<file path="src/rtl/vga_timing_gen.sv">
// vga_timing_gen: VGA raster timing (640x480 @ 60 Hz by default) from a 2x system clock.
//
// Ports
//   clk        system clock, twice the pixel rate
//   reset      asynchronous, active-low reset
//   pixel_rgb  colour from the renderer; sampled on px_tick-rising edges, the colour
//              for the pixel whose px_en was shown in tick k must be present at the
//              edge that starts tick k+DATA_LAT
//   px_tick    high for one clk out of every two; new pixel-rate values appear with it
//   px_en      active-video strobe aligned with h_count/v_count
//   h_count    current column, 0..H_TOTAL-1
//   v_count    current line, 0..V_TOTAL-1
//   frame_start one-clk pulse when the counters wrap to (0,0)
//   hsync      active-low line sync, delayed DATA_LAT ticks
//   vsync      active-low frame sync, delayed DATA_LAT ticks
//   vga_rgb    blanked, registered colour aligned with hsync/vsync
//
// DATA_LAT must lie in 1..4.
module vga_timing_gen #(
  parameter int H_ACTIVE = 640,
  parameter int H_FP     = 16,
  parameter int H_SYNC   = 96,
  parameter int H_BP     = 48,
  parameter int V_ACTIVE = 480,
  parameter int V_FP     = 10,
  parameter int V_SYNC   = 2,
  parameter int V_BP     = 33,
  parameter int DATA_LAT = 2
) (
  input  logic       clk,
  input  logic       reset,
  input  logic [7:0] pixel_rgb,
  output logic       px_tick,
  output logic       px_en,
  output logic [9:0] h_count,
  output logic [9:0] v_count,
  output logic       frame_start,
  output logic       hsync,
  output logic       vsync,
  output logic [7:0] vga_rgb
);

  localparam int H_TOTAL = H_ACTIVE + H_FP + H_SYNC + H_BP;
  localparam int V_TOTAL = V_ACTIVE + V_FP + V_SYNC + V_BP;

  localparam logic [9:0] H_LAST   = 10'(H_TOTAL - 1);
  localparam logic [9:0] V_LAST   = 10'(V_TOTAL - 1);
  localparam logic [9:0] H_ACT    = 10'(H_ACTIVE);
  localparam logic [9:0] V_ACT    = 10'(V_ACTIVE);
  localparam logic [9:0] HS_FIRST = 10'(H_ACTIVE + H_FP);
  localparam logic [9:0] HS_LAST  = 10'(H_ACTIVE + H_FP + H_SYNC - 1);
  localparam logic [9:0] VS_FIRST = 10'(V_ACTIVE + V_FP);
  localparam logic [9:0] VS_LAST  = 10'(V_ACTIVE + V_FP + V_SYNC - 1);

  logic       px_tick_r;
  logic       started_r;
  logic [9:0] h_count_r;
  logic [9:0] v_count_r;
  logic       px_en_r;
  logic       frame_start_r;
  logic       hsync_raw_r;
  logic       vsync_raw_r;
  logic [7:0] vga_rgb_r;
  // Each stage holds {hsync, vsync, blank}.
  logic [2:0] dline_r [DATA_LAT];

  logic       adv_s;
  logic [9:0] h_next_s;
  logic [9:0] v_next_s;
  logic       wrap_s;
  logic       px_en_next_s;
  logic       hsync_next_s;
  logic       vsync_next_s;
  // Blank flag one stage short of the output, so the registered colour lands with sync.
  logic       blank_tap_s [DATA_LAT];

  // Pixel-rate state moves on the edge that raises px_tick, so new values show with it.
  assign adv_s = ~px_tick_r;

  // Pixel tick toggle.
  always_ff @(posedge clk or negedge reset) begin
    if (!reset) begin
      px_tick_r <= 1'b0;
    end else begin
      px_tick_r <= ~px_tick_r;
    end
  end

  // Next counter values and their decodes; the first tick after reset presents (0,0).
  always_comb begin
    h_next_s = h_count_r;
    v_next_s = v_count_r;
    wrap_s   = 1'b0;
    if (!started_r) begin
      h_next_s = 10'd0;
      v_next_s = 10'd0;
    end else if (h_count_r == H_LAST) begin
      h_next_s = 10'd0;
      if (v_count_r == V_LAST) begin
        v_next_s = 10'd0;
        wrap_s   = 1'b1;
      end else begin
        v_next_s = v_count_r + 10'd1;
      end
    end else begin
      h_next_s = h_count_r + 10'd1;
    end
    px_en_next_s = (h_next_s < H_ACT) && (v_next_s < V_ACT);
    hsync_next_s = ~((h_next_s >= HS_FIRST) && (h_next_s <= HS_LAST));
    vsync_next_s = ~((v_next_s >= VS_FIRST) && (v_next_s <= VS_LAST));
  end

  // Counters plus the registered decodes that travel with them.
  always_ff @(posedge clk or negedge reset) begin
    if (!reset) begin
      started_r     <= 1'b0;
      h_count_r     <= 10'd0;
      v_count_r     <= 10'd0;
      px_en_r       <= 1'b0;
      hsync_raw_r   <= 1'b1;
      vsync_raw_r   <= 1'b1;
      frame_start_r <= 1'b0;
    end else if (adv_s) begin
      started_r     <= 1'b1;
      h_count_r     <= h_next_s;
      v_count_r     <= v_next_s;
      px_en_r       <= px_en_next_s;
      hsync_raw_r   <= hsync_next_s;
      vsync_raw_r   <= vsync_next_s;
      frame_start_r <= wrap_s;
    end else begin
      frame_start_r <= 1'b0;
    end
  end

  // Blank tap feeding the colour register: raw decode for a one-tick latency.
  always_comb begin
    blank_tap_s[0] = ~px_en_r;
    for (int i = 1; i < DATA_LAT; i++) begin
      blank_tap_s[i] = dline_r[i-1][0];
    end
  end

  // Sync/blank delay line, filled with idle sync and blanked video on reset.
  always_ff @(posedge clk or negedge reset) begin
    if (!reset) begin
      for (int i = 0; i < DATA_LAT; i++) begin
        dline_r[i] <= 3'b111;
      end
    end else if (adv_s) begin
      dline_r[0] <= {hsync_raw_r, vsync_raw_r, ~px_en_r};
      for (int i = 1; i < DATA_LAT; i++) begin
        dline_r[i] <= dline_r[i-1];
      end
    end
  end

  // Output colour register, forced to black outside delayed active video.
  always_ff @(posedge clk or negedge reset) begin
    if (!reset) begin
      vga_rgb_r <= 8'h00;
    end else if (adv_s) begin
      vga_rgb_r <= blank_tap_s[DATA_LAT-1] ? 8'h00 : pixel_rgb;
    end
  end

  assign px_tick     = px_tick_r;
  assign px_en       = px_en_r;
  assign h_count     = h_count_r;
  assign v_count     = v_count_r;
  assign frame_start = frame_start_r;
  assign hsync       = dline_r[DATA_LAT-1][2];
  assign vsync       = dline_r[DATA_LAT-1][1];
  assign vga_rgb     = vga_rgb_r;

endmodule

</file>
<file path="config.mk">
export PLATFORM = ihp-sg13g2
export DESIGN_NAME = vga_timing_gen
export DESIGN_NICKNAME = d
export VERILOG_FILES = /design/src/rtl/vga_timing_gen.sv
export SDC_FILE = /design/constraint.sdc
export NUM_CORES = 1
export LEC_CHECK = 0
export BUFFER_PORTS_ARGS = -buffer_cell sg13g2_buf_2
export CORE_UTILIZATION = 50
export CTS_BUF_LIST = sg13g2_buf_4
export DETAILED_ROUTE_END_ITERATION = 12
export PLACE_DENSITY = 0.74
export SETUP_SLACK_MARGIN = 0.5
export SLEW_MARGIN = 20
export SYNTH_ARGS = -nofsm -noshare
export SYNTH_HDL_FRONTEND = slang
export SYNTH_SLANG_ARGS = --single-unit
</file>
<file path="constraint.sdc">
create_clock -name clk -period 1.5 [get_ports clk]
set_input_delay 0.375 -clock clk [delete_from_list [all_inputs] [get_ports clk]]
set_output_delay 0.375 -clock clk [all_outputs]
set_load 0.03 [all_outputs]
</file>
==> flow_summary.yaml <==
status:
  outcome: "finished clean"
cts:
  cts_root_buf: "sg13g2_buf_4"
  tritoncts_buffer_count: 9
  numClockSinks: 39
  cts.path.max_buffers: 2
  clkTransAtPathRegs_ps: 50
  ctsHoldBuffers: 0
  cts-htree-levels: 3
  clock_tree_from_tritoncts: "built"
  insertion_delay_ps: 230
logic_synthesis:
  synth-simple-area-share_pct: 24.1
  dominant_combinational_cell_family_by_area_after_synthesis: "simple AND/OR/NAND/NOR gates"
  synth_sequential_area_ratio_pct: 50.8
  synth-xor-area-share_pct: 0.386
  synth.ff_latch_count: 39
  yosys_warnings: 1
  synth.net_count: 238
  yosysUniqueCellTypes: 29
  synthesis.area_um2: 3760
  avgSynthCellArea_um2: 16.5
  post_synth_inst_count: 228
  area_fraction_in_compound_gates_after_synthesis_pct: 14.4
  multiplexer_share_of_the_synthesized_area_pct: 4.35
sta:
  hold_ws_ps: 290
  fin_skew_ps: 8.20
  post_route_worst_setup_slack_ps: 260
  final-max-slew-violation-count: 0
  timing.setup.tns_ps: 0
  drv_fanout: 0
  fmax_ghz: 0.806
  hold_violations: 0
  period_utilisation_layout_pct: 82.7
  setup_viol: 0
  max_slew.worst_pin.slew_ps: 247
  max_slew_margin_pct: 90.1
  rsz_0062_raised_after_global_routing: "yes"
  finalWorstPathRequiredPeriod_ps: 1240
layout:
  mostFrequentLayoutCell: "sg13g2_buf_1"
  instances_no_fill: 347
  design_area_um2: 5310
  final_cell_mix: "sg13g2_buf_1 (48), sg13g2_buf_2 (36), sg13g2_o21ai_1 (32)"
  layout.nets: 352
  ratio_of_cells_with_drive_above_1_in_the_final_layout_pct: 35.7
  areaGrowthSynthToFinish_pct: 41.4
  insertedDiodeCount: 0
  fin_util_pct: 73.9
pwr:
  total_power_mw: 1.92
  worst_ir_drop_vdd_mv: 3.89
  static-leakage-power_nw: 165
  power_density_nw_per_um2: 362
placement:
  place.detailed.hpwl_um: 5490
  numPlacedInstances: 284
  placement.cell_area_um2: 4210
  final_weighted_congestion_in_routability_driven_placement: 0.477
  place.port_buffers: 42
  pre_cts_slack_ps: 172
critical_path:
  cp-end-kind: "flip-flop"
  top_family_by_delay_on_critical_path: "simple AND/OR/NAND/NOR gates"
  critPathMaxStageDelay_ps: 220
  worst-endpoint-arrival_ps: 1340
  critical_path_class: "flip-flop to flip-flop"
  crit_buf_inv: 1
  critPathSlowestCell: "sg13g2_and4_2"
  crit_chain: "and4_2, and2_2, buf_2, nand3_1, xnor2_1, nand4_1, o21ai_1"
  timing.critical_path.from_type: "flip-flop"
  worst_ep_required_time_ps: 1600
  crit_fanout: 3
detailed_routing:
  via_count: 2193
  route.detailed.wl_per_inst_um: 25.3
  dr.pass1.iters: 4
  drc: 0
  route.metal3.wl_um: 3640
  route.layer.metal2.wl_um: 4550
  routed_wl_um: 8790
  first_drt_iteration_drcs: 159
  vias_per_cell: 6.32
  final_antenna_net_count: 0
  metal4RoutedLength_um: 578
floorplan:
  die-area_um2: 14800
  row_count: 22
  io-pin-count: 43
  design.core.area_um2: 7190
  floorplan.die.width_um: 122
  tapCellCount: 0
  die_height_um: 122
  initial_core_util_pct: 52.3
global_routing:
  vias_in_the_first_global_route: 2096
  largest_net_degree_at_the_start_of_global_routing: 9
  grt.overflow.total: 0
  grt_pass1_wl_um: 13000
  antenna_found_initial: 0
  grt.total_usage_pct: 7.95
worst_hold_path:
  hold_path_class: "flip-flop to flip-flop"
job:
  maxCapViolCount: 0
==> kinds of logic (layout without fill, tap and decap cells) <==
kind of cell	Yosys count	after routing
buffers and inverters	29	148
AND/OR/NAND/NOR	94	94
multiplexers	9	9
flip-flops	39	39
XOR/XNOR	1	1
AO/OA/AOI/OAI	56	56
==> state kept, by name (all words and copies together) (netlist names) <==
signal,cells
blank_tap_s,1
dline_r,2
frame_start,1
h_count,10
hsync,1
hsync_raw_r,1
px_en,1
px_tick,1
started_r,1
v_count,10
vga_rgb,8
vsync,1
vsync_raw_r,1
==> final cells by class <==
cell class	instances	area (um^2)
Fill cell	300	1870
Multi-Input combinational cell	160	1720
Inverter	15	81.6
Clock inverter	7	38.1
Sequential cell	39	1950
Timing Repair Buffer	117	1390
Clock buffer	9	131
==> cell usage after synthesis, drive strengths merged <==
library cell  count  area (um^2)
nand4             8         87.1
a21oi            14          127
xnor2             1         14.5
nand2            30          221
buf              14          142
nand3b            1         12.7
a22oi             2         21.7
inv              15         81.6
o21ai            32          290
or2               2         18.1
nand3            13          118
nor2b             2         21.8
and2              4         36.3
a21o              8          102
nand2b            2         18.1
mux2              9          163
and3              3         38.1
and4              7          102
nor3              6         54.4
nor4              8         98.0
or4               2         29.0
dfrbpq           39         1910
nor2              6         50.8
==> repair_timing <==
| item | in CTS | in global routing |
|---|---|---|
| cloned | 0 | 0 |
| gates resized for setup | 63 | 42 |
| setup buffers | 24 | 23 |
| pin swaps | 20 | 20 |
| endpoints found under the setup margin | 36 | 38 |
==> final timing paths <==
path                                   startpoint  cells after the start                 endpoint  slack (ps)
setup / recovery           h_count[3]$_DFFE_PN0N_                      7  vsync_raw_r$_DFFE_PN1N_         260
hold / removal             vga_rgb[1]$_DFFE_PN0N_                      2   vga_rgb[1]$_DFFE_PN0N_         290
setup reg to reg           h_count[3]$_DFFE_PN0N_                      7  vsync_raw_r$_DFFE_PN1N_         260
hold reg to reg            vga_rgb[1]$_DFFE_PN0N_                      2   vga_rgb[1]$_DFFE_PN0N_         290
max in group asynchronous                   reset                      2   vga_rgb[2]$_DFFE_PN0N_         790
min in group asynchronous                   reset                      1   h_count[8]$_DFFE_PN0N_         390
==> tightest hold or removal path, cell delays in order (launching register included) <==
cell	delay, ps
sg13g2_dfrbpq_1	180
sg13g2_nand2_1	40
sg13g2_o21ai_1	40
==> layer usage <==
layer	share of wire [%]	vias to the layer above	global-route usage, %
Metal1	-	1079	-
Metal2	52	1002	20.4
Metal3	41	110	12.0
Metal4	6.6	2	0.354
Metal5	0.15	-	0
==> where the power goes <==
part / internal [mW] / switching (mW)
Combinational: 0.0176 / 0.0336
Sequential: 1.39 / 0.00319
Clock: 0.234 / 0.249
Total: 1.64 / 0.286
No activity file was read; power rests on OpenSTA's default activity.
